Note: the PDK is modified. The flow below ran on IHP SG13G2 with a modified .lib file, in which the cells' delays, pin capacitances and power were randomly rescaled. The results are therefore not those of the original IHP SG13G2. The other PDK files (.lef, .gds, wire RC) are unchanged.

<file path="config.mk">
export PLATFORM = ihp-sg13g2
export DESIGN_NAME = keypad_hex_entry
export DESIGN_NICKNAME = d
export VERILOG_FILES = /design/src/rtl/keypad_hex_entry.sv
export SDC_FILE = /design/constraint.sdc
export NUM_CORES = 1
export LEC_CHECK = 0
export BUFFER_PORTS_ARGS = -buffer_cell sg13g2_buf_2
export CORE_ASPECT_RATIO = 1.75
export CORE_MARGIN = 18
export CORE_UTILIZATION = 40
export DETAILED_ROUTE_END_ITERATION = 6
export LIB_FILES = /design/modified/sg13g2_stdcell_typ_1p20V_25C.lib
export SLEW_MARGIN = 20
export SYNTH_ARGS = -nofsm -noshare
export SYNTH_HDL_FRONTEND = slang
export SYNTH_SLANG_ARGS = --single-unit
</file>
<file path="constraint.sdc">
create_clock -name i_clk -period 1.4 [get_ports i_clk]
set_input_delay 0 -clock i_clk [delete_from_list [all_inputs] [get_ports i_clk]]
set_output_delay 0 -clock i_clk [all_outputs]
set_load 0.05 [all_outputs]
</file>
<file path="src/rtl/keypad_hex_entry.sv">
// keypad_hex_entry: 4x4 keypad scanner with debounce and two-digit hex byte assembly.
// Ports: i_clk/i_rst_n clock and async active-low reset; o_row/i_col active-low keypad matrix;
// o_key_valid/o_key accepted key pulse and code; o_entry partial byte; i_clear aborts entry;
// o_byte_valid/o_byte/i_byte_ready completed-byte handshake; o_overrun pulses when a byte is dropped.
module keypad_hex_entry #(
    parameter int SCAN_DIV     = 1000,
    parameter int DEBOUNCE_CNT = 8
) (
    input  logic       i_clk,
    input  logic       i_rst_n,
    output logic [3:0] o_row,
    input  logic [3:0] i_col,
    input  logic       i_clear,
    output logic       o_key_valid,
    output logic [3:0] o_key,
    output logic [7:0] o_entry,
    output logic       o_byte_valid,
    output logic [7:0] o_byte,
    input  logic       i_byte_ready,
    output logic       o_overrun
);
    typedef enum logic [1:0] {SCAN, DEBOUNCE, HELD} state_t;
    state_t      state, state_n;
    logic [3:0]  col_meta, col_sync, col_lat, col_lat_n;
    logic [15:0] period;
    logic [1:0]  row, row_n, col_idx;
    logic [7:0]  match, match_n;
    logic        sample, one_low, accept, phase;
    logic [3:0]  key_code;

    assign sample   = period == 16'(SCAN_DIV - 1);
    assign one_low  = (col_sync == 4'b1110) || (col_sync == 4'b1101) ||
                      (col_sync == 4'b1011) || (col_sync == 4'b0111);
    assign col_idx  = !col_sync[0] ? 2'd0 : !col_sync[1] ? 2'd1 : !col_sync[2] ? 2'd2 : 2'd3;
    assign key_code = {row, col_idx};
    assign o_row    = ~(4'b0001 << row);

    // match doubles as the press-match count in DEBOUNCE and the release count in HELD
    always_comb begin
        state_n   = state;
        row_n     = row;
        col_lat_n = col_lat;
        match_n   = match;
        accept    = 1'b0;
        if (sample) begin
            case (state)
                SCAN: begin
                    if (one_low) begin
                        col_lat_n = col_sync;
                        match_n   = 8'd1;
                        if (DEBOUNCE_CNT == 1) begin
                            accept  = 1'b1;
                            state_n = HELD;
                            match_n = 8'd0;
                        end else begin
                            state_n = DEBOUNCE;
                        end
                    end else begin
                        row_n = row + 2'd1;
                    end
                end
                DEBOUNCE: begin
                    if (col_sync == col_lat) begin
                        match_n = match + 8'd1;
                        if (match + 8'd1 == 8'(DEBOUNCE_CNT)) begin
                            accept  = 1'b1;
                            state_n = HELD;
                            match_n = 8'd0;
                        end
                    end else begin
                        state_n = SCAN;
                        row_n   = row + 2'd1;
                    end
                end
                HELD: begin
                    if (col_sync == 4'hF) begin
                        match_n = match + 8'd1;
                        if (match + 8'd1 == 8'(DEBOUNCE_CNT)) begin
                            state_n = SCAN;
                            row_n   = row + 2'd1;
                            match_n = 8'd0;
                        end
                    end else begin
                        match_n = 8'd0;
                    end
                end
                default: state_n = SCAN;
            endcase
        end
    end

    always_ff @(posedge i_clk or negedge i_rst_n) begin
        if (!i_rst_n) begin
            state    <= SCAN;
            col_meta <= 4'hF;
            col_sync <= 4'hF;
            col_lat  <= 4'hF;
            period   <= '0;
            row      <= '0;
            match    <= '0;
        end else begin
            state    <= state_n;
            col_meta <= i_col;
            col_sync <= col_meta;
            col_lat  <= col_lat_n;
            period   <= sample ? 16'd0 : period + 16'd1;
            row      <= row_n;
            match    <= match_n;
        end
    end

    always_ff @(posedge i_clk or negedge i_rst_n) begin
        if (!i_rst_n) begin
            o_key_valid  <= 1'b0;
            o_key        <= '0;
            o_entry      <= '0;
            phase        <= 1'b0;
            o_byte       <= '0;
            o_byte_valid <= 1'b0;
            o_overrun    <= 1'b0;
        end else begin
            o_key_valid <= accept;
            o_overrun   <= 1'b0;
            if (accept) o_key <= key_code;
            if (o_byte_valid && i_byte_ready) o_byte_valid <= 1'b0;
            if (i_clear) begin
                o_entry <= '0;
                phase   <= 1'b0;
            end else if (accept && !phase) begin
                o_entry <= {key_code, 4'h0};
                phase   <= 1'b1;
            end else if (accept) begin
                o_entry <= '0;
                phase   <= 1'b0;
                // a consumer taking the old byte this cycle frees the slot for the new one
                if (!o_byte_valid || i_byte_ready) begin
                    o_byte       <= {o_entry[7:4], key_code};
                    o_byte_valid <= 1'b1;
                end else begin
                    o_overrun <= 1'b1;
                end
            end
        end
    end
endmodule
</file>
<file path="ihp-sg13g2_excerpts/config.mk">
# Excerpt of ihp-sg13g2/config.mk
# A value set with ?= is a default, which the design's own settings replace.
export DONT_USE_CELLS += \
sg13g2_lgcp_1 \
sg13g2_sighold \
sg13g2_slgcp_1 \
sg13g2_dfrbp_2
export MIN_ROUTING_LAYER    ?= Metal2
export MAX_ROUTING_LAYER    ?= Metal5
</file>
<file path="ihp-sg13g2_excerpts/tech.lef">
# Excerpt of ihp-sg13g2/lef/sg13g2_tech.lef
LAYER Metal1
  TYPE ROUTING ;
  DIRECTION HORIZONTAL ;
  PITCH 0.42 ;
  WIDTH 0.16 ;
END Metal1
LAYER Metal2
  TYPE ROUTING ;
  DIRECTION VERTICAL ;
  PITCH 0.48 ;
  WIDTH 0.20 ;
END Metal2
LAYER Metal3
  TYPE ROUTING ;
  DIRECTION HORIZONTAL ;
  PITCH 0.42 ;
  WIDTH 0.20 ;
END Metal3
LAYER Metal4
  TYPE ROUTING ;
  DIRECTION VERTICAL ;
  PITCH 0.48 ;
  WIDTH 0.20 ;
END Metal4
LAYER Metal5
  TYPE ROUTING ;
  DIRECTION HORIZONTAL ;
  PITCH 0.42 ;
  WIDTH 0.20 ;
END Metal5
# Excerpt of ihp-sg13g2/lef/sg13g2_stdcell.lef
SITE CoreSite
  CLASS CORE ;
  SIZE 0.48 BY 3.78 ;
END CoreSite
</file>
<file path="ihp-sg13g2_excerpts/setRC.tcl">
# Excerpt of ihp-sg13g2/setRC.tcl
# kohm/um and pF/um, for estimates until the routed wires are extracted.
set_layer_rc -layer Metal2 -resistance 2.53519E-03 -capacitance 1.69121E-04
set_layer_rc -layer Metal3 -resistance 1.54329E-03 -capacitance 1.82832E-04
set_layer_rc -layer Metal4 -resistance 6.31424E-04 -capacitance 1.66454E-04
set_layer_rc -layer Metal5 -resistance 6.84051E-04 -capacitance 8.57431E-05
set_wire_rc -signal -resistance 2.07259E-03 -capacitance 1.73072E-04
set_wire_rc -clock -resistance 2.48603E-03 -capacitance 1.44812E-04
</file>
<file path="ihp-sg13g2_excerpts/modified/cells.lib">
/* modified .lib (not the original values) */
/* An excerpt, not the whole library; the values are the modified ones that the flow read. Cells:
   for some kinds of gate, the type with the most instances after synthesis of the first run. It
   also covers part of the worst setup path after synthesis of the first run. Some of that path's
   arcs have their delay table, with only the index points near the path's slews and loads. Where
   several tables fit an arc's edges, the slowest sets its delay; tables that set no delay on this
   path are left out. Further tables are examples, with their first few index points only.
   Everything else is left out. */
/* /design/modified/sg13g2_stdcell_typ_1p20V_25C.lib (modified) */
library (sg13g2_stdcell_typ_1p20V_25C) {
  delay_model : table_lookup;
  capacitive_load_unit (1,pf);
  leakage_power_unit : "1pW";
  time_unit : "1ns";
  voltage_unit : "1V";
  nom_voltage : 1.2;
  power_lut_template (POWER_7x7ds1) {
    variable_1 : input_transition_time;
    variable_2 : total_output_net_capacitance;
  }
  lu_table_template (TIMING_DELAY_7x7ds1) {
    variable_1 : input_net_transition;
    variable_2 : total_output_net_capacitance;
  }
  power_lut_template (passive_POWER_7x1ds1) {
    variable_1 : input_transition_time;
  }
  cell (sg13g2_a21oi_1) {
    area : 9.072;
    cell_leakage_power : 66.3967;
    pin (Y) {
      direction : "output";
      function : "!((A1*A2)+B1)";
      max_capacitance : 0.3;
      timing () {
        related_pin : "A1";
        timing_sense : negative_unate;
        timing_type : combinational;
        cell_rise (TIMING_DELAY_7x7ds1) {
          index_1 ("0.0186, 0.0966, 0.174");
          index_2 ("0.001, 0.0234, 0.039");
          values ( \
            "0.0483175, 0.184064, 0.276798", \
            "0.0748272, 0.217497, 0.310668", \
            "0.0893387, 0.245606, 0.339962" \
          );
        }
      }
    }
    pin (A1) {
      direction : "input";
      capacitance : 0.00343587;
      rise_capacitance : 0.00340395;
      fall_capacitance : 0.00346779;
    }
    pin (A2) {
      direction : "input";
      capacitance : 0.00347642;
      rise_capacitance : 0.00352923;
      fall_capacitance : 0.0034236;
    }
    pin (B1) {
      direction : "input";
      capacitance : 0.00328125;
      rise_capacitance : 0.00336163;
      fall_capacitance : 0.00320088;
    }
  }
  cell (sg13g2_and3_1) {
    area : 12.7008;
    cell_leakage_power : 73.331;
    pin (X) {
      direction : "output";
      function : "(A*B*C)";
      max_capacitance : 0.3;
      timing () {
        related_pin : "A";
        timing_sense : positive_unate;
        timing_type : combinational;
        cell_rise (TIMING_DELAY_7x7ds1) {
          index_1 ("0.0966, 0.174");
          index_2 ("0.001, 0.0234");
          values ( \
            "0.154559, 0.251229", \
            "0.183958, 0.282578" \
          );
        }
      }
    }
    pin (A) {
      direction : "input";
      capacitance : 0.00284001;
      rise_capacitance : 0.00283203;
      fall_capacitance : 0.00284797;
    }
    pin (B) {
      direction : "input";
      capacitance : 0.00281614;
      rise_capacitance : 0.00286331;
      fall_capacitance : 0.00276896;
    }
    pin (C) {
      direction : "input";
      capacitance : 0.00282518;
      rise_capacitance : 0.0028858;
      fall_capacitance : 0.00276455;
    }
  }
  cell (sg13g2_buf_1) {
    area : 7.2576;
    cell_leakage_power : 83.8409;
    pin (X) {
      direction : "output";
      function : "A";
      max_capacitance : 0.3;
    }
    pin (A) {
      direction : "input";
      capacitance : 0.00294241;
      rise_capacitance : 0.00298055;
      fall_capacitance : 0.00290427;
    }
  }
  cell (sg13g2_buf_4) {
    area : 14.5152;
    pin (X) {
      direction : "output";
      function : "A";
      max_capacitance : 1.2;
      timing () {
        related_pin : "A";
        timing_sense : positive_unate;
        timing_type : combinational;
        cell_rise (TIMING_DELAY_7x7ds1) {
          index_1 ("0.0966, 0.174");
          index_2 ("0.001, 0.0936");
          values ( \
            "0.103557, 0.174206", \
            "0.130703, 0.203627" \
          );
        }
      }
    }
    pin (A) {
      direction : "input";
      capacitance : 0.00481279;
      rise_capacitance : 0.00501696;
      fall_capacitance : 0.00460864;
    }
  }
  cell (sg13g2_dfrbpq_1) {
    area : 48.9888;
    cell_leakage_power : 245.048;
    pin (Q) {
      direction : "output";
      function : "IQ";
      max_capacitance : 0.3;
      timing () {
        related_pin : "CLK";
        timing_sense : non_unate;
        timing_type : rising_edge;
        cell_rise (TIMING_DELAY_7x7ds1) {
          index_1 ("0.0186, 0.0966");
          index_2 ("0.0234, 0.039, 0.0648");
          values ( \
            "0.206047, 0.246331, 0.31317", \
            "0.241523, 0.281915, 0.348421" \
          );
        }
      }
    }
    pin (CLK) {
      direction : "input";
      capacitance : 0.00296356;
      rise_capacitance : 0.0031772;
      fall_capacitance : 0.0027143;
      internal_power () {
        rise_power (passive_POWER_7x1ds1) {
          index_1 ("0.0186, 0.0966, 0.174");
          values ( \
            "0.0159074, 0.0153511, 0.0153891" \
          );
        }
      }
    }
    pin (D) {
      direction : "input";
      capacitance : 0.00151899;
      rise_capacitance : 0.0015082;
      fall_capacitance : 0.0015298;
    }
    pin (RESET_B) {
      direction : "input";
      capacitance : 0.00544273;
      rise_capacitance : 0.00545335;
      fall_capacitance : 0.00543387;
    }
    ff (IQ,IQN) {
      clear : "RESET_B'";
      clocked_on : "CLK";
      next_state : "D";
    }
  }
  cell (sg13g2_inv_1) {
    area : 5.4432;
    cell_leakage_power : 48.5125;
    pin (Y) {
      direction : "output";
      function : "!(A)";
      max_capacitance : 0.3;
      timing () {
        related_pin : "A";
        timing_sense : negative_unate;
        timing_type : combinational;
        cell_rise (TIMING_DELAY_7x7ds1) {
          index_1 ("0.0186, 0.0966");
          index_2 ("0.001, 0.0234");
          values ( \
            "0.0224155, 0.0925376", \
            "0.0434184, 0.138843" \
          );
        }
      }
    }
    pin (A) {
      direction : "input";
      capacitance : 0.00372769;
      rise_capacitance : 0.00379496;
      fall_capacitance : 0.00366042;
    }
  }
  cell (sg13g2_mux2_1) {
    area : 18.144;
    cell_leakage_power : 152.73;
    pin (X) {
      direction : "output";
      function : "(!S*A0)+(S*A1)";
      max_capacitance : 0.3;
      timing () {
        related_pin : "S";
        timing_sense : negative_unate;
        timing_type : combinational;
        when : "(A0 * !A1)";
        cell_fall (TIMING_DELAY_7x7ds1) {
          index_1 ("0.0186, 0.0966");
          index_2 ("0.001, 0.0234");
          values ( \
            "0.158012, 0.23334", \
            "0.196071, 0.271317" \
          );
        }
      }
      internal_power () {
        related_pin : "S";
        rise_power (POWER_7x7ds1) {
          index_1 ("0.0186, 0.0966, 0.174");
          index_2 ("0.001, 0.0234, 0.039");
          values ( \
            "0.00862293, 0.0089845, 0.00901063", \
            "0.00853616, 0.00887939, 0.00893487", \
            "0.00850652, 0.00878249, 0.00884101" \
          );
        }
      }
    }
    pin (A0) {
      direction : "input";
      capacitance : 0.00386496;
      rise_capacitance : 0.00392398;
      fall_capacitance : 0.00380593;
    }
    pin (A1) {
      direction : "input";
      capacitance : 0.00400961;
      rise_capacitance : 0.00406839;
      fall_capacitance : 0.00395082;
    }
    pin (S) {
      direction : "input";
      capacitance : 0.00701993;
      rise_capacitance : 0.00708426;
      fall_capacitance : 0.0069556;
    }
  }
  cell (sg13g2_nand2_1) {
    area : 7.2576;
    cell_leakage_power : 68.2463;
    pin (Y) {
      direction : "output";
      function : "!(A*B)";
      max_capacitance : 0.3;
    }
    pin (A) {
      direction : "input";
      capacitance : 0.00314566;
      rise_capacitance : 0.00319113;
      fall_capacitance : 0.0031002;
    }
    pin (B) {
      direction : "input";
      capacitance : 0.00324615;
      rise_capacitance : 0.00337467;
      fall_capacitance : 0.00311762;
    }
  }
  cell (sg13g2_nand3_1) {
    area : 9.072;
    pin (Y) {
      direction : "output";
      function : "!(A*B*C)";
      max_capacitance : 0.3;
      timing () {
        related_pin : "C";
        timing_sense : negative_unate;
        timing_type : combinational;
        cell_fall (TIMING_DELAY_7x7ds1) {
          index_1 ("0.0186, 0.0966");
          index_2 ("0.001, 0.0234");
          values ( \
            "0.0445779, 0.15016", \
            "0.0646565, 0.174535" \
          );
        }
      }
    }
    pin (A) {
      direction : "input";
      capacitance : 0.00313895;
      rise_capacitance : 0.00317816;
      fall_capacitance : 0.00309974;
    }
    pin (B) {
      direction : "input";
      capacitance : 0.00328034;
      rise_capacitance : 0.00339525;
      fall_capacitance : 0.00316544;
    }
    pin (C) {
      direction : "input";
      capacitance : 0.0032473;
      rise_capacitance : 0.00337927;
      fall_capacitance : 0.00311532;
    }
  }
  cell (sg13g2_nor2_1) {
    area : 7.2576;
    cell_leakage_power : 72.1434;
    pin (Y) {
      direction : "output";
      function : "!(A+B)";
      max_capacitance : 0.3;
    }
    pin (A) {
      direction : "input";
      capacitance : 0.00328393;
      rise_capacitance : 0.00325315;
      fall_capacitance : 0.00331471;
    }
    pin (B) {
      direction : "input";
      capacitance : 0.00315258;
      rise_capacitance : 0.00323219;
      fall_capacitance : 0.00307297;
    }
  }
  cell (sg13g2_nor3_1) {
    area : 9.072;
    pin (Y) {
      direction : "output";
      function : "!(A+B+C)";
      max_capacitance : 0.3;
      timing () {
        related_pin : "B";
        timing_sense : negative_unate;
        timing_type : combinational;
        cell_rise (TIMING_DELAY_7x7ds1) {
          index_1 ("0.0966, 0.174");
          index_2 ("0.001, 0.0234");
          values ( \
            "0.107096, 0.331772", \
            "0.12479, 0.360898" \
          );
        }
      }
    }
    pin (A) {
      direction : "input";
      capacitance : 0.00325186;
      rise_capacitance : 0.00320774;
      fall_capacitance : 0.00329597;
    }
    pin (B) {
      direction : "input";
      capacitance : 0.00326404;
      rise_capacitance : 0.00325366;
      fall_capacitance : 0.00327443;
    }
    pin (C) {
      direction : "input";
      capacitance : 0.00313066;
      rise_capacitance : 0.00321427;
      fall_capacitance : 0.00304705;
    }
  }
  cell (sg13g2_o21ai_1) {
    area : 9.072;
    cell_leakage_power : 116.509;
    pin (Y) {
      direction : "output";
      function : "!((A1+A2)*B1)";
      max_capacitance : 0.3;
      timing () {
        related_pin : "A1";
        timing_sense : negative_unate;
        timing_type : combinational;
        cell_rise (TIMING_DELAY_7x7ds1) {
          index_1 ("0.0186, 0.0966, 0.174");
          index_2 ("0.001, 0.0234");
          values ( \
            "0.0507995, 0.169957", \
            "0.0724647, 0.194584", \
            "0.0865518, 0.215661" \
          );
        }
      }
    }
    pin (A1) {
      direction : "input";
      capacitance : 0.00404586;
      rise_capacitance : 0.00415702;
      fall_capacitance : 0.0039347;
    }
    pin (A2) {
      direction : "input";
      capacitance : 0.00400872;
      rise_capacitance : 0.00423305;
      fall_capacitance : 0.00378439;
    }
    pin (B1) {
      direction : "input";
      capacitance : 0.00385156;
      rise_capacitance : 0.00395954;
      fall_capacitance : 0.00374357;
    }
  }
  cell (sg13g2_or3_1) {
    area : 12.7008;
    cell_leakage_power : 69.4961;
    pin (X) {
      direction : "output";
      function : "(A+B+C)";
      max_capacitance : 0.3;
      timing () {
        related_pin : "A";
        timing_sense : positive_unate;
        timing_type : combinational;
        cell_rise (TIMING_DELAY_7x7ds1) {
          index_1 ("0.0186, 0.0966, 0.174");
          index_2 ("0.001, 0.0234");
          values ( \
            "0.0645564, 0.132197", \
            "0.105442, 0.173477", \
            "0.133239, 0.202366" \
          );
        }
      }
    }
    pin (A) {
      direction : "input";
      capacitance : 0.00311308;
      rise_capacitance : 0.00312577;
      fall_capacitance : 0.00310039;
    }
    pin (B) {
      direction : "input";
      capacitance : 0.00303316;
      rise_capacitance : 0.00307726;
      fall_capacitance : 0.00298906;
    }
    pin (C) {
      direction : "input";
      capacitance : 0.0028837;
      rise_capacitance : 0.00299927;
      fall_capacitance : 0.00276814;
    }
  }
  cell (sg13g2_tielo) {
    area : 7.2576;
    cell_leakage_power : 34.1303;
    pin (L_LO) {
      direction : "output";
      function : "0";
    }
  }
  cell (sg13g2_xnor2_1) {
    area : 14.5152;
    cell_leakage_power : 148.023;
    pin (Y) {
      direction : "output";
      function : "!(A^B)";
      max_capacitance : 0.3;
      timing () {
        related_pin : "A";
        timing_sense : non_unate;
        timing_type : combinational;
        cell_rise (TIMING_DELAY_7x7ds1) {
          index_1 ("0.0186, 0.0966");
          index_2 ("0.001, 0.0234, 0.039");
          values ( \
            "0.0538521, 0.184551, 0.273584", \
            "0.0811184, 0.216397, 0.30579" \
          );
        }
      }
      internal_power () {
        related_pin : "B";
        rise_power (POWER_7x7ds1) {
          index_1 ("0.0186, 0.0966, 0.174");
          index_2 ("0.001, 0.0234, 0.039");
          values ( \
            "0.0108979, 0.0108526, 0.0106053", \
            "0.0104359, 0.0106519, 0.0105994", \
            "0.0104436, 0.010671, 0.0105957" \
          );
        }
      }
    }
    pin (A) {
      direction : "input";
      capacitance : 0.0075332;
      rise_capacitance : 0.00757767;
      fall_capacitance : 0.00748872;
    }
    pin (B) {
      direction : "input";
      capacitance : 0.00681834;
      rise_capacitance : 0.00684688;
      fall_capacitance : 0.00678979;
    }
  }
}
</file>
The following results are with the modified .lib, not the original.
=== Yosys cells after proc, flatten, opt, wreduce, memory -nomap -nowiden ===
Cells that the tools add are included.

* Register bits after elaboration: 64
* Output and inout port bits: 27
* Word-level logic and storage cells: 93

* $add $sub $neg: 3
* Equality and inequality tests: 17
* Shift-type cells: 1
* Muxes and demuxes: 39
* Bitwise gates (word level): 3
* Reduce and logical (&&, ||, !) cells: 16

{| class="wikitable"
|+ Operator list
! operator !! count
|-
| two-way mux 8 bit || 7
|-
| one-hot mux 8 bit (3 select lines) || 1
|-
| two-way mux 2 bit || 11
|-
| two-way mux 1 bit || 17
|-
| adder 16 x 1 -> 16 bit (second input constant) || 1
|-
| equality test 16 x 10 -> 1 bit (second input constant) || 1
|-
| equality test 4 bit (second input constant) || 4
|-
| two-way mux 16 bit || 1
|-
| inequality test 2 bit (second input constant) || 6
|-
| one-hot mux 2 bit (3 select lines) || 2
|-
| adder 8 x 1 -> 8 bit (second input constant) || 1
|-
| equality test 8 x 4 -> 1 bit (second input constant) || 1
|-
| AND reduction 4 bit || 2
|-
| AND reduction 6 bit || 1
|-
| nonzero test 3 bit || 2
|-
| AND reduction 5 bit || 1
|-
| equality test 4 x 3 -> 1 bit (second input constant) || 1
|-
| equality test 4 bit || 1
|-
| logical OR 1 bit || 4
|-
| NOT 4 bit || 1
|-
| << shifter 1 x 2 -> 4 bit (first input constant) || 1
|-
| inequality test 3 bit (second input constant) || 1
|-
| AND reduction 3 bit || 1
|-
| adder 2 x 1 -> 2 bit (second input constant) || 1
|-
| other kinds (6) || 9
|}

=== Logic depth before layout (Yosys ltp) ===
Gate-level depths: netlist of the first run.

* Word-level depth: 9
* Depth in mapped cells: 7
* Depth with buffers taken out: 5

=== Worst setup path before layout of the first run ===
No wires, ideal clock.

* Path kind: reg-to-reg
* Start: register match[0]
* End: register o_key[0]
* Library setup time: 116 ps
* Arrival: 1214 ps
* Required time: 1284 ps
* Path slack: 69 ps
* Stages on the path, launching flop included: 7
* Buffers on the path: 1
* Period minus slack after synthesis: 1331 ps
* Path through: dfrbpq_1 > and3_1 > and3_1 > nand3_1 > nor3_1 > buf_4 > mux2_1

* Cells in the longest elaborated chain, start to end: 6

{| class="wikitable"
|+ RTL lines
! element !! line !! RTL
|-
| from (decl) || 27 || <nowiki>logic [7:0] match, match_n;</nowiki>
|-
| from (signal assigned) || 108 || <nowiki>match <= match_n;</nowiki>
|-
| adder 8 x 1 -> 8 bit || 65 || <nowiki>if (match + 8'd1 == 8'(DEBOUNCE_CNT)) begin</nowiki>
|-
| equality test 8 x 4 -> 1 bit || 65 ||
|-
| two-way mux 1 bit || 65 ||
|-
| two-way mux 1 bit || 63 || <nowiki>if (col_sync == col_lat) begin</nowiki>
|-
| two-way mux 1 bit || 46 || <nowiki>case (state)</nowiki>
|-
| two-way mux 1 bit || 45 || <nowiki>if (sample) begin</nowiki>
|-
| to (signal assigned) || 124 || <nowiki>if (accept) o_key <= key_code;</nowiki>
|-
| to (decl) || 15 || <nowiki>output logic [3:0] o_key,</nowiki>
|}

Every way passes these cells.
A chain may end at the register's enable or synchronous reset.

=== Final worst setup path of the first run ===
* Start: register col_sync[2]
* End: register match[2]

* Cells in the longest elaborated chain, start to end: 6
* Elaborated cells on any way between the ends: 14
* Classes of those cells: eq/ne: 8; mux: 2; reduce/logical: 4

{| class="wikitable"
|+ RTL lines
! element !! line !! RTL
|-
| from (decl) || 24 || <nowiki>logic [3:0] col_meta, col_sync, col_lat, col_lat_n;</nowiki>
|-
| from (signal assigned) || 104 || <nowiki>col_sync <= col_meta;</nowiki>
|-
| equality test 4 bit || 32 || <nowiki>assign one_low = (col_sync == 4'b1110) || (col_sync == 4'b1101) ||</nowiki>
|-
| logical OR 1 bit (2 in series) || 32 ||
|-
| logical OR 1 bit || 33 || <nowiki>(col_sync == 4'b1011) || (col_sync == 4'b0111);</nowiki>
|-
| inequality test 2 bit (no source line) || - ||
|-
| AND reduction 4 bit (no source line) || - ||
|}

Parallel ways exist; a longest one is shown, timed or not.

=== Cells and area after synthesis of the first run, for the excerpt's cell types ===
{| class="wikitable"
|+ Cells by type
! cell type !! count !! area of all instances (um2)
|-
| dfrbpq_1 || 60 || 2939.3
|-
| mux2_1 || 21 || 381.0
|-
| nor2_1 || 15 || 108.9
|-
| inv_1 || 14 || 76.2
|-
| xnor2_1 || 12 || 174.2
|-
| nand2_1 || 10 || 72.6
|-
| and3_1 || 8 || 101.6
|-
| a21oi_1 || 8 || 72.6
|-
| nand3_1 || 8 || 72.6
|-
| nor3_1 || 8 || 72.6
|-
| buf_1 || 8 || 58.1
|-
| or3_1 || 7 || 88.9
|-
| o21ai_1 || 7 || 63.5
|-
| buf_4 || 6 || 87.1
|-
| tielo || 1 || 7.3
|-
| types not in the excerpt (17) || 80 || 932.6
|-
| total || 273 || 5308.9
|}

=== Worst setup path after synthesis of the first run, arc by arc ===
No wires, ideal clock.

* Path kind: reg-to-reg
* Clock arrival at the launching flip-flop: 0.0000 ns

{| class="wikitable"
|+ Arc by arc
! cell type !! pins !! edges !! slew at the input (ns) !! fanout !! load capacitance (pF) !! arc delay (ns) !! arrival at the output (ns)
|-
| dfrbpq_1 || CLK to Q || rise to rise || 0.0000 || 8 || 0.0252 || 0.2023 || 0.2023
|-
| and3_1 || A to X || rise to rise || 0.1027 || 4 || 0.0129 || 0.2083 || 0.4106
|-
| and3_1 || C to X || rise to rise || 0.0898 || 2 || 0.0068 || 0.1894 || 0.5999
|-
| nand3_1 || C to Y || rise to fall || 0.0620 || 4 || 0.0126 || 0.1117 || 0.7116
|-
| nor3_1 || B to Y || fall to rise || 0.1114 || 1 || 0.0050 || 0.1512 || 0.8628
|-
| buf_4 || A to X || rise to rise || 0.1238 || 10 || 0.0662 || 0.1634 || 1.0262
|-
| mux2_1 || S to X || rise to fall || 0.0766 || 1 || 0.0015 || 0.1881 || 1.2143
|}

* Arrival: 1.2143 ns
* Required time: 1.2836 ns
* Path slack: 0.0693 ns

The following results are with the modified .lib, not the original.
==> run summary, run 1 <==
The signed area change from the synthesized netlist to the final layout was 30.5%; the number of levels in the clock H-tree was 4. Counting every sink on the clock net gives 60. The run gives 55.4% as the sequential fraction of the synthesis area. The most common cell in the synthesized netlist is sg13g2_dfrbpq_1. Dividing the detail-routed wire length by the instance count gives 22.6 um. The count of antenna diodes in the layout was 0; the combinational power share was 2.2%.

The slowest stage of the critical path is the sg13g2_nor4_2 cell. The signal on the critical path passes through xor2_1 -> nor4_2 -> buf_2 -> a221oi_1 -> buf_8 -> buf_16 -> or3_1 -> a21o_1. The tree is rooted in a sg13g2_buf_8.

The routed length on Metal3 was 3000 um; the count of final hold-check violations was 0. Across the placement rows, the number of tap cells is 0. The checks that failed: max-fanout violations. The number of different library cells in the post-synthesis netlist came out at 32.

TritonCTS built the clock tree. The critical path endpoint is match[2]. The logs give 8500 um for the total routed wirelength and 0.00216 mm^2 for the multi-input combinational cell area. Setup violations remaining at the end of the flow were counted as 0.

STA puts the critical path data required time at 1.59 ns. The run gives 262 nW as the leakage power summed over all cells. Across every metal layer, demand over resource in global routing totals 5.36%. The die area was 0.0232 mm^2; the register bit total from synthesis was 60. In this run, the number of DRC markers left after iteration 0 of detailed routing was 114. The run gives 0 as the global route total overflow. The startpoint-to-endpoint class of the critical path is flip-flop to flip-flop.

The tools report the number of rows created at floorplan as 40. The worst-case headroom to the max-slew limit was 88.4%; the count of input and output buffers was 30. The tools report the endpoint kind of the worst setup timing path as a flip-flop. Measured along the x axis, the die boundary spans 123 um.

Power spread over the standard cell area amounts to 984 mW/mm^2. Worst flop-to-flop path startpoint: col_sync[2]. The detailed router put a total of 5230 um of wire on Metal2.

The tool flagged a number of max-cap violations equal to 0. The tools report the endpoint of the worst register-to-register path as match[2]. The top fanout value on the critical path came out at 8. The count of warnings emitted by yosys came out at 1. The initial utilization of the core area, before any placement, comes to 40.6%. By count the netlist is led by sg13g2_dfrbpq_1 (60), sg13g2_mux2_1 (21), sg13g2_nor2_1 (15), sg13g2_inv_1 (14), sg13g2_xnor2_1 (12). Among all flip-flop cells after synthesis, the most frequent one is sg13g2_dfrbpq_1. The largest net degree at the start of global routing is 17, and the net load switching power is 787 uW.

The tools report the highest clock rate as 742 MHz. Of the total power, the share spent switching nets is 11.5%. The delay of the slowest cell on the worst path is 0.25 ns, and the number of clock buffers inserted by TritonCTS is 17.

Of the cells placed in the final design, the portion with a size suffix greater than 1 is 21.0%. The initial antenna violation count came out at 0. The Metal4 layer wire length in the routed design is 265 um. The max-fanout violation count is 1, and the synthesized area is 0.00531 mm^2. The run gives 2 as the buffer levels on the longest clock path. The logs give 0.00693 mm^2 for the cell area after layout and 13800 um for the global-route wire length before repair. At the end of routability-driven placement, the weighted congestion stood at 0.490.

Number of DRC violations after detailed routing: 0. VDD sags by at most 0.00645 V. The worst-case reg-to-reg path depth is 8.

The share of total power in the clock network was 48.8%. The worst setup path is launched from a flip-flop. The fraction of post-synthesis cell area in the top cell type by area was 55.4%. Final setup skew: 0.00944 ns. Via count of the first global-routing pass: 2206. The HPWL reported at the end of detailed placement was 6350 um; the first-pass iteration count of the detailed router was 4.

By area the synthesized netlist is led by sg13g2_dfrbpq_1 (55%), sg13g2_mux2_1 (7.2%), sg13g2_xnor2_1 (3.3%), sg13g2_xor2_1 (2.7%), sg13g2_nor2_1 (2.1%). For the worst setup path, the data arrival time is 1.54 ns. Counting I/O delays and the setup requirement, the final critical path takes 1.35 ns.

A synthesized cell averages 19.4 um^2. The most critical setup path has its startpoint at col_sync[2]. The part of the cycle the worst path needs was 96.2%; the via density per instance was 5.81. The register clock-pin slew on the reported worst setup and hold paths is 0.03 ns. The vertical die dimension was 188 um; the actual transition at the worst max-transition pin was 0.292 ns. Number of nets with antenna violations after detailed routing: 0. The flow ran to the end, but the final reports show violations. Setup repair after global routing could not meet its margin everywhere. Across all register-to-register paths, the minimum setup slack is 0.05 ns. In the final layout, flip-flops and latches occupy 0.00295 mm^2. Worst min-delay path category: input port to flip-flop. The floorplan core area is 0.0131 mm^2.

The top routing layer in use is Metal4. The run gives 273 as the instance count of the mapped netlist. Across all layers, the routed design uses 2185 vias. Along the worst hold path, the cell count comes to 3. Overall power consumption after layout is estimated at 6.82 mW.

The sequential group share of total power came out at 49.0%. Counting the fill cells in the layout gives 711. The internal power of the cells totals 6.03 mW.

After the last flow step, the layout net total stands at 382. sg13g2_dfrbpq_1 takes more of the synthesized area than any other cell. The placed instances occupy a cell area of 0.00586 mm^2.

The count of final max-slew check failures is 0, and the source-to-sink clock delay at the later pin of the worst-skew pair is 0.31 ns. The top-level port count was 35.
-- state kept, by name, summed over array words and instances, names as in the netlist --
name          cells
col_lat           4
state             2
row               2
o_key_valid       1
col_sync          4
match             8
o_byte_valid      1
o_entry           4
phase             1
o_overrun         1
period           16
o_key             4
col_meta          4
o_byte            8
-- worst max-delay path, delay by kind of cell (launching register included) --
family | cells | cell delay, ns
AOI/OAI and AO/OA | 2 | 0.24
xor gates and xnor gates | 1 | 0.11
DFF | 1 | 0.17
and+or+nand+nor | 2 | 0.39
buffers and inverters | 3 | 0.33
-- worst min-delay path by stage --
stage                   from     endpoint  slack (ns)
detailed placement  i_col[1]  col_meta[1]        0.11
finish              i_col[1]  col_meta[1]        0.14
floorplan           i_col[0]  col_meta[0]        0.05
global route        i_col[3]  col_meta[3]        0.12
global placement    i_col[0]  col_meta[0]        0.11
CTS                 i_col[1]  col_meta[1]        0.13
-- final cells by class --
cell class / count / area share (%)
tie: 4 / 0.419
clock buffer: 21 / 11.2
timing repair buffer: 96 / 13.4
sequential: 60 / 42.6
inverter: 14 / 1.10
multi-input combinational: 181 / 31.2
-- timing repair --
action,CTS,global route
setup endpoints to repair,7,27
pin swaps,0,17
hold buffers,7,0
gates cloned,0,0
resized for setup,2,20
setup buffers,0,6
hold endpoints to repair,15,0
-- through the flow --
| step | std cells | setup TNS (ns) | worst slack (ns) | utilization (%) | hold WS (ns) |
|---|---|---|---|---|---|
| global placement | 342 | -0.0285 | -0.00513 | 44.9 | 0.112 |
| floorplan | 276 | 0 | 0.0693 | - | 0.0504 |
| CTS | 370 | 0 | 0.0235 | 51.8 | 0.129 |
| finish | 376 | 0 | 0.0529 | 53.0 | 0.137 |
| detailed placement | 342 | -0.203 | -0.0335 | 44.9 | 0.111 |
| global route | 376 | -0.0590 | -0.0126 | 53.0 | 0.122 |
-- power groups by stage --
stage / clock network (mW) / logic, mW / registers (mW)
6_report: 3.33 / 0.151 / 3.34
5_1_grt: 3.45 / 0.161 / 3.34
4_1_cts: 3.37 / 0.140 / 3.33
3_5_place_dp: 0 / 0.122 / 3.36
3_3_place_gp: 0 / 0.120 / 3.36
2_1_floorplan: 0 / 0.0610 / 3.36
-- cell usage in the layout, fill, tap and decap left out --
master                instances
sg13g2_a21o_1                 7
sg13g2_a21oi_1                8
sg13g2_a221oi_1               1
sg13g2_a22oi_1                1
sg13g2_and2_1                 8
sg13g2_and3_1                 8
sg13g2_and4_1                 2
sg13g2_buf_1                 49
sg13g2_buf_16                17
sg13g2_buf_2                 39
sg13g2_buf_4                  1
sg13g2_buf_8                  4
sg13g2_dfrbpq_1              52
sg13g2_dfrbpq_2               8
sg13g2_dlygate4sd3_1          7
sg13g2_inv_1                 14
sg13g2_mux2_1                21
sg13g2_nand2_1               10
sg13g2_nand2b_1               9
sg13g2_nand3_1                8
sg13g2_nand3b_1               2
sg13g2_nand4_1                6
sg13g2_nor2_1                14
sg13g2_nor2_2                 1
sg13g2_nor2b_1               11
sg13g2_nor3_1                 7
sg13g2_nor3_2                 2
sg13g2_nor4_1                 4
sg13g2_nor4_2                 7
sg13g2_o21ai_1                7
sg13g2_or2_1                  3
sg13g2_or3_1                  7
sg13g2_or4_1                  5
sg13g2_tielo                  4
sg13g2_xnor2_1               12
sg13g2_xor2_1                10
-- routing by layer --
layer | up-vias | global-route usage (%)
Metal1 | 1192 | -
Metal2 | 942 | 16.0
Metal3 | 51 | 6.63
Metal4 | 0 | 0
Metal5 | - | 0
-- cell families (layout without fill, tap and decap cells) --
logic type / count (synthesis) / in the layout / share of synthesized area [%]
buf+inv: 31 / 131 / 4.96
other cells: 1 / 4 / 0.137
simple gates: 114 / 114 / 21.6
mux: 21 / 21 / 7.18
xor+xnor: 22 / 22 / 6.02
flops: 60 / 60 / 55.4
compound gates: 24 / 24 / 4.72
No activity file was read; power rests on OpenSTA's default activity.
==> run 2: changes to the inputs <==
--- a/config.mk
+++ b/config.mk
@@ -7,10 +7,10 @@
 export LEC_CHECK = 0
 export BUFFER_PORTS_ARGS = -buffer_cell sg13g2_buf_2
 export CORE_ASPECT_RATIO = 1.75
-export CORE_MARGIN = 18
 export CORE_UTILIZATION = 40
 export DETAILED_ROUTE_END_ITERATION = 6
 export LIB_FILES = /design/modified/sg13g2_stdcell_typ_1p20V_25C.lib
+export MAX_ROUTING_LAYER = Metal4
 export SLEW_MARGIN = 20
 export SYNTH_ARGS = -nofsm -noshare
 export SYNTH_HDL_FRONTEND = slang
The following results are with the modified .lib, not the original.
==> run 2 against run 1 <==
The flow still finishes with violations (max-fanout violations). Sequential share of layout area decreased by 0.36 points. Sequential power about the same. Clock skew increased by 0.0021 ns. Worst hold slack is essentially flat. Die area shrank 1.3%. Critical path depth shrank 1. Global-route usage increased by 2.1 points. Wire length grew 0.11%. Utilization is 1.7 points higher. Clock-buffer cell count unchanged. Worst setup slack better by 0.0031 ns. Critical endpoint is now o_byte[4]. Largest power group unchanged.
==> run summary, run 2 (synthesis results as in run 1) <==
The run finished, with violations left. Failing checks: max-fanout violations (unchanged). The layout cell share with drive strength beyond 1 came out at 21.8% (was 21.0%). Setup repair after global routing could not meet its margin everywhere. The total number of clock tree sinks is 60 (unchanged), and the net load switching power is 799 uW (was 787 uW).

The tools report the kind of launch point of the worst setup path as a flip-flop (unchanged). TritonCTS built the clock tree. The placement-stage cell area was 0.00586 mm^2 (about the same); the max-fanout violation count was 1 (unchanged). For the total routed wirelength, the log shows 8510 um (was 8500 um). The run gives 7.46% (was 5.36%) as the aggregate global-route resource usage.

The HPWL reported at the end of detailed placement was 6210 um (was 6350 um); the initial antenna violation count was 0 (unchanged). Worst ir drop on vdd: 0.00782 V (was 0.00645 V). The count of antenna diodes in the layout came out at 0 (unchanged). The critical path endpoint was o_byte[4] (was match[2]). For the count of maximum capacitance violations, the log shows 0 (unchanged).

Commonest cells after routing, fill and taps aside: sg13g2_dfrbpq_1 (55), sg13g2_buf_1 (48), sg13g2_buf_2 (40) (was sg13g2_dfrbpq_1 (52), sg13g2_buf_1 (49), sg13g2_buf_2 (39)). The number of vias after detailed routing is 2210 (was 2185). The first-pass iteration count of the detailed router was 4 (unchanged); the global-route wire length before repair was 13900 um (was 13800 um). Top flop regs: period (16), match (8), o_byte (8) (unchanged). The cell area after layout came out at 0.00697 mm^2 (was 0.00693 mm^2). The run gives 3190 um (was 3000 um) as the routed length on Metal3. The wire length on Metal2 was 5120 um (was 5230 um); the highest clock rate was 744 MHz (was 742 MHz). The sequential group share of total power is 48.9% (was 49.0%), and the net count of the finished layout is 386 (was 382). The top fanout value on the critical path is 8 (unchanged), and the fill cell total of the finished layout is 679 (was 711). The Metal4 layer wire length in the routed design was 196 um (was 265 um); the reg-to-reg setup timing slack was 0.06 ns (was 0.05 ns). The actual transition at the worst max-transition pin was 0.238 ns (was 0.292 ns); the final critical delay including setup and external delays was 1.34 ns (was 1.35 ns). The number of flip-flops in the largest register is 16 (unchanged). The endpoint of the worst register-to-register path is o_byte[4] (was match[2]).

The number of DRC violations after detailed routing is 0 (unchanged), and the total internal power is 6.02 mW (was 6.03 mW). The number of rows created at floorplan was 39 (was 40); the signed area change from the synthesized netlist to the final layout was 31.3% (was 30.5%). The worst-case reg-to-reg path depth is 7 (was 8). The via count of the first global-routing pass was 2292 (was 2206). The register name with the most flops is period (unchanged). Die extent in x: 122 um (was 123 um). Floorplan core area: 0.0127 mm^2 (was 0.0131 mm^2). The number of levels in the clock H-tree is 4 (unchanged), and the detailed-route wire length per cell is 22.4 um (was 22.6 um). The via density per instance came out at 5.82 (was 5.81). The buffer cell driving the clock tree root is sg13g2_buf_8 (unchanged).

The global route total overflow is 0 (unchanged). The run gives 41.7% (was 40.6%) as the starting utilization of the core area. The startpoint-to-endpoint class of the critical path is flip-flop to flip-flop (unchanged). Arrival time of the worst setup path: 1.54 ns (about the same).

The tools report the number of failing setup endpoints in the final timing report as 0 (unchanged). The share of total power in the clock network was 49.0% (was 48.8%). The number of clock buffers inserted by TritonCTS is 17 (unchanged), and the multi-input combinational cell area is 0.00219 mm^2 (was 0.00216 mm^2). The logs give 2.1% (was 2.2%) for the combinational power share and 0.0116 ns (was 0.00944 ns) for the final setup skew.

The endpoint kind of the worst setup timing path was a flip-flop (unchanged). The beginning of the worst hold path was i_col[3] (was i_col[1]). The tools report the beginning of the critical path as period[15] (was col_sync[2]).

The die area was 0.0229 mm^2 (was 0.0232 mm^2). The switching part of the total power is 11.7% (was 11.5%), and the largest net degree at the start of global routing is 17 (unchanged). The data required time at the worst endpoint was 1.59 ns (about the same). The worst min-delay path category was input port to flip-flop (unchanged). The vertical die dimension is 187 um (was 188 um), and the leakage power summed over all cells is 252 nW (was 262 nW).

The count of input and output buffers came out at 30 (unchanged). The most common cell after layout, fill and taps aside is sg13g2_dfrbpq_1 (unchanged). The register clock-pin slew on the reported worst setup and hold paths was 0.03 ns (about the same); the number of violations reported at the end of detailed-routing iteration 0 was 94 (was 114). The part of the cycle the worst path needs is 96.0% (was 96.2%).

Worst flop-to-flop path startpoint: period[15] (was col_sync[2]). The source-to-sink clock delay at the later pin of the worst-skew pair was 0.30 ns (was 0.31 ns). The logs give 0.137 ns (about the same) for the final worst hold slack and 0 (unchanged) for the count of final hold-check violations. The number of tap cells inserted is 0 (unchanged), and the total power divided by cell area is 978 mW/mm^2 (was 984 mW/mm^2). The tools report the worst-case headroom to the max-slew limit as 90.5% (was 88.4%). The logs give 0 (unchanged) for the count of final max-slew check failures and 2 (unchanged) for the buffer levels on the longest clock path. The routability congestion estimate from global placement came out at 0.582 (was 0.490). For the number of nets with antenna violations after detailed routing, the log shows 0 (unchanged). The run gives 0.00295 mm^2 (about the same) as the flip-flop and latch area. The top-level port count is 35 (unchanged).
## run 2: cell count changes in the layout (fill, tap and decap cells not counted)
cell	delta
sg13g2_buf_1	-1
sg13g2_buf_16	-1
sg13g2_buf_2	+1
sg13g2_buf_4	+5
sg13g2_dfrbpq_1	+3
sg13g2_dfrbpq_2	-3
sg13g2_nor4_1	-2
sg13g2_nor4_2	+2
## run 2: metal layers
metal,global-route usage [%],up-vias,part of all wire [%]
Metal1,-,1200,-
Metal2,15.0,970,60
Metal3,7.42,40,38
Metal4,0,0,2.3
Metal5,-,-,0
## run 2: worst min-delay path by stage
stage	endpoint	slack, ns	cells after the start
after CTS	col_meta[1]	0.12	3
after global placement	col_meta[0]	0.11	2
after detailed placement	col_meta[3]	0.11	2
final	col_meta[3]	0.14	3
after floorplan	col_meta[0]	0.05	1
after global routing	col_meta[1]	0.11	3
## run 2: cell type report
cell class	instances	share of cell area (%)
Clock buffer	21	11.2
Inverter	14	1.09
Multi-Input combinational cell	181	31.4
Sequential cell	60	42.3
Tie cell	4	0.416
Timing Repair Buffer	100	13.7
## run 2: per-stage QoR
step                      TNS, ns  total power, mW  setup WS, ns  utilization [%]  instances
after floorplan                 0             3.42        0.0693                -        276
after detailed placement   -0.109             3.47       -0.0214             46.0        344
final                           0             6.82        0.0561             54.7        380
after CTS                       0             6.84        0.0317             53.1        372
after global placement          0             3.47        0.0306             46.0        344
after global routing       -0.202             6.95       -0.0314             54.7        380
## run 2: power groups by stage
| stage | clock network [mW] | logic [mW] | registers [mW] |
|---|---|---|---|
| after floorplan | 0 | 0.0610 | 3.36 |
| after global placement | 0 | 0.111 | 3.36 |
| after detailed placement | 0 | 0.112 | 3.36 |
| after CTS | 3.37 | 0.130 | 3.33 |
| after global routing | 3.46 | 0.156 | 3.33 |
| final | 3.34 | 0.144 | 3.34 |
## run 2: timing repair
item,in CTS,in global routing
setup buffers,0,8
pin swaps,0,8
resized for setup,2,24
setup endpoints to repair,7,23
hold buffers,7,0
cloned,0,0
endpoints found under the hold margin,15,0
## run 2: critical path, cell delays in order (launching register included)
cell and delay (ns):
sg13g2_dfrbpq_2 0.17, sg13g2_or4_1 0.22, sg13g2_nor3_2 0.14, sg13g2_buf_2 0.11, sg13g2_nand4_1 0.08, sg13g2_or4_1 0.25
sg13g2_buf_8 0.10, sg13g2_mux2_1 0.16
==> run 3: changes to the inputs <==
--- a/config.mk
+++ b/config.mk
@@ -5,12 +5,13 @@
 export SDC_FILE = /design/constraint.sdc
 export NUM_CORES = 1
 export LEC_CHECK = 0
-export BUFFER_PORTS_ARGS = -buffer_cell sg13g2_buf_2
 export CORE_ASPECT_RATIO = 1.75
-export CORE_UTILIZATION = 40
+export CORE_UTILIZATION = 55
 export DETAILED_ROUTE_END_ITERATION = 6
+export DONT_BUFFER_PORTS = 1
 export LIB_FILES = /design/modified/sg13g2_stdcell_typ_1p20V_25C.lib
 export MAX_ROUTING_LAYER = Metal4
+export PLACE_DENSITY = 0.77
 export SLEW_MARGIN = 20
 export SYNTH_ARGS = -nofsm -noshare
 export SYNTH_HDL_FRONTEND = slang
The following results are with the modified .lib, not the original.
==> run 3 against run 2 <==
The flow still finishes with violations (max-fanout violations). Combinational power is 12% lower. Sequential power barely moved. Highest routed layer unchanged. Total power down 22%. Wire length fell by 1.4%. Cell count down 11%.
==> run summary, run 3 (synthesis results as in run 1) <==
The run gives 148 nW (was 252 nW) as the leakage power summed over all cells. The run gives 4 (unchanged) as the number of levels in the clock H-tree. The tools report the number of vias after detailed routing as 2149 (was 2210).

For the floorplan core area, the log shows 0.00950 mm^2 (was 0.0127 mm^2). Endpoint kind of the worst setup timing path: a flip-flop (unchanged). The layout cell share with drive strength beyond 1 came out at 15.9% (was 21.8%). The tools report the count of final hold-check violations as 0 (unchanged). The dominant cell type by count on the critical path is sg13g2_or4_1 (unchanged). The cell area after layout is 0.00629 mm^2 (was 0.00697 mm^2).

The number of rows created at floorplan was 34 (was 39); the final setup skew was 0.00757 ns (was 0.0116 ns). The count of maximum capacitance violations came out at 0 (unchanged). For the number of violations reported at the end of detailed-routing iteration 0, the log shows 141 (was 94). The tools report the fill cell total of the finished layout as 441 (was 679). Kind of launch point of the worst setup path: a flip-flop (unchanged). The detailed-route wire length per cell is 24.7 um (was 22.4 um), and the arrival time of the worst setup path is 1.59 ns (was 1.54 ns). The signed area change from the synthesized netlist to the final layout works out to 18.4% (was 31.3%). The worst min-delay path category was input port to flip-flop (unchanged). The slowest cell on the critical path was sg13g2_or4_1 (unchanged). For the worst-case headroom to the max-slew limit, the log shows 90.0% (was 90.5%). The actual transition at the worst max-transition pin is 0.250 ns (was 0.238 ns). The run gives 0.581 (was 0.582) as the routability congestion estimate from global placement.

For the via count of the first global-routing pass, the log shows 2062 (was 2292). The count of antenna diodes in the layout was 0 (unchanged); the top-level port count was 35 (unchanged). The top fanout value on the critical path is 8 (unchanged), and the via density per instance is 6.34 (was 5.82). The highest clock rate is 728 MHz (was 744 MHz). Commonest cells after routing, fill and taps aside: sg13g2_dfrbpq_1 (54), sg13g2_buf_1 (38), sg13g2_mux2_1 (21) (was sg13g2_dfrbpq_1 (55), sg13g2_buf_1 (48), sg13g2_buf_2 (40)).

The run gives 9.62% (was 7.46%) as the aggregate global-route resource usage. For the first-pass iteration count of the detailed router, the log shows 4 (unchanged). Startpoint-to-endpoint class of the critical path: flip-flop to flip-flop (unchanged). For the buffer levels on the longest clock path, the log shows 2 (unchanged). The tools report the buffer cell driving the clock tree root as sg13g2_buf_4 (was sg13g2_buf_8).

The sum of buffers and inverters on the critical path was 2 (unchanged); the total routed wirelength was 8390 um (was 8510 um). The tools report the reg-to-reg setup timing slack as 0.03 ns (was 0.06 ns). For the placed cell count, the log shows 303 (was 344). Number of nets with antenna violations after detailed routing: 0 (unchanged).

The delay of the slowest cell on the worst path is 0.26 ns (was 0.25 ns), and the die area is 0.0180 mm^2 (was 0.0229 mm^2). The run gives 0.0268 ns (was 0.0561 ns) as the worst-case setup margin in the final layout. The number of DRC violations after detailed routing came out at 0 (unchanged).

Most common cell after layout, fill and taps aside: sg13g2_dfrbpq_1 (unchanged). For the starting utilization of the core area, the log shows 55.9% (was 41.7%). The number of clock buffers inserted by TritonCTS was 17 (unchanged); the source-to-sink clock delay at the later pin of the worst-skew pair was 0.33 ns (was 0.30 ns).

The number of failing setup endpoints in the final timing report came out at 0 (unchanged). Failing checks: max-fanout violations (unchanged). The tools report the data required time at the worst endpoint as 1.62 ns (was 1.59 ns).

The placement-stage cell area was 0.00549 mm^2 (was 0.00586 mm^2). For the count of final max-slew check failures, the log shows 0 (unchanged). The tools report the global-route wire length before repair as 13200 um (was 13900 um). Setup repair after global routing could not meet its margin everywhere.

The count of input and output buffers is 0 (was 30). The number of tap cells inserted is 0 (unchanged), and the total power divided by cell area is 849 mW/mm^2 (was 978 mW/mm^2). For the initial antenna violation count, the log shows 0 (unchanged).

Sequence of cells on the critical path: or4_1 -> nor3_2 -> buf_2 -> nand4_1 -> or4_1 -> buf_8 -> mux2_1 (unchanged). TritonCTS built the clock tree. The register name with the most flops is period (unchanged). The net count of the finished layout came out at 345 (was 386). The worst-case setup slack after placement is -0.0538 ns (was -0.0214 ns). The register clock-pin slew on the reported worst setup and hold paths is 0.03 ns (about the same), and the global route total overflow is 0 (unchanged). The final non-filler cell total is 339 (was 380), and the number of flip-flops in the largest register is 16 (unchanged). The flow ran to the end, but the final reports show violations. The part of the cycle the worst path needs works out to 98.1% (was 96.0%). The cell family contributing the most delay on the critical path was simple AND/OR/NAND/NOR gates (unchanged). Top flop regs: period (16), match (8), o_byte (8) (unchanged). The final critical delay including setup and external delays is 1.37 ns (was 1.34 ns). The tools report the total number of clock tree sinks as 60 (unchanged). The logs give 61 (was 17) for the largest net degree at the start of global routing and 5690 um (was 6210 um) for the HPWL reported at the end of detailed placement. The vertical die dimension is 165 um (was 187 um).

The max-fanout violation count is 2 (was 1). The die extent in x is 109 um (was 122 um), and the total power draw is 5.34 mW (was 6.82 mW). Worst ir drop on vdd: 0.00567 V (was 0.00782 V).
[run 3: final timing paths]
check	depth (start not counted)	end	from
worst min-delay path	2	col_meta[3]	i_col[3]
max in group asynchronous	2	period[2]	i_rst_n
worst min register to register	0	col_sync[3]	col_meta[3]
worst max register to register	7	o_byte[0]	period[15]
worst max-delay path	7	o_byte[0]	period[15]
min in group asynchronous	2	match[7]	i_rst_n
[run 3: report_power, final]
part	switching [mW]	internal, mW
sequential	0.00307	3.33
clock	0.535	1.34
combinational	0.0707	0.0561
total	0.609	4.73
[run 3: per-stage QoR]
stage | hold slack [ns] | utilization [%] | setup TNS (ns)
6_report | 0.0443 | 66.2 | 0
2_1_floorplan | 0.0504 | - | 0
5_1_grt | 0.0156 | 66.2 | -0.270
4_1_cts | -0.234 | 63.7 | 0
3_5_place_dp | 0.0513 | 57.8 | -0.467
3_3_place_gp | 0.0513 | 57.8 | -0.00918
[run 3: layer usage]
metal / vias up / track usage (%) / routed length, um
Metal1: 1111 / - / -
Metal2: 977 / 21.5 / 4980
Metal3: 61 / 7.90 / 2990
Metal4: 0 / 0.195 / 413
Metal5: - / - / 0
[run 3: area by class of cell]
| type | count | area [um^2] | area share, % |
|---|---|---|---|
| Clock buffer | 21 | 421 | 6.70 |
| Tie cell | 4 | 29.0 | 0.462 |
| Multi-Input combinational cell | 181 | 2190 | 34.9 |
| Timing Repair Buffer | 59 | 617 | 9.82 |
| Sequential cell | 60 | 2950 | 46.9 |
| Inverter | 14 | 76.2 | 1.21 |
[run 3: timing repair]
item                       4_1_cts  5_1_grt
hold buffers                     6        2
setup endpoints to repair       12       30
pin swaps                        1       11
setup buffers                    2        5
hold endpoints to repair        71       60
resized for setup                4       27
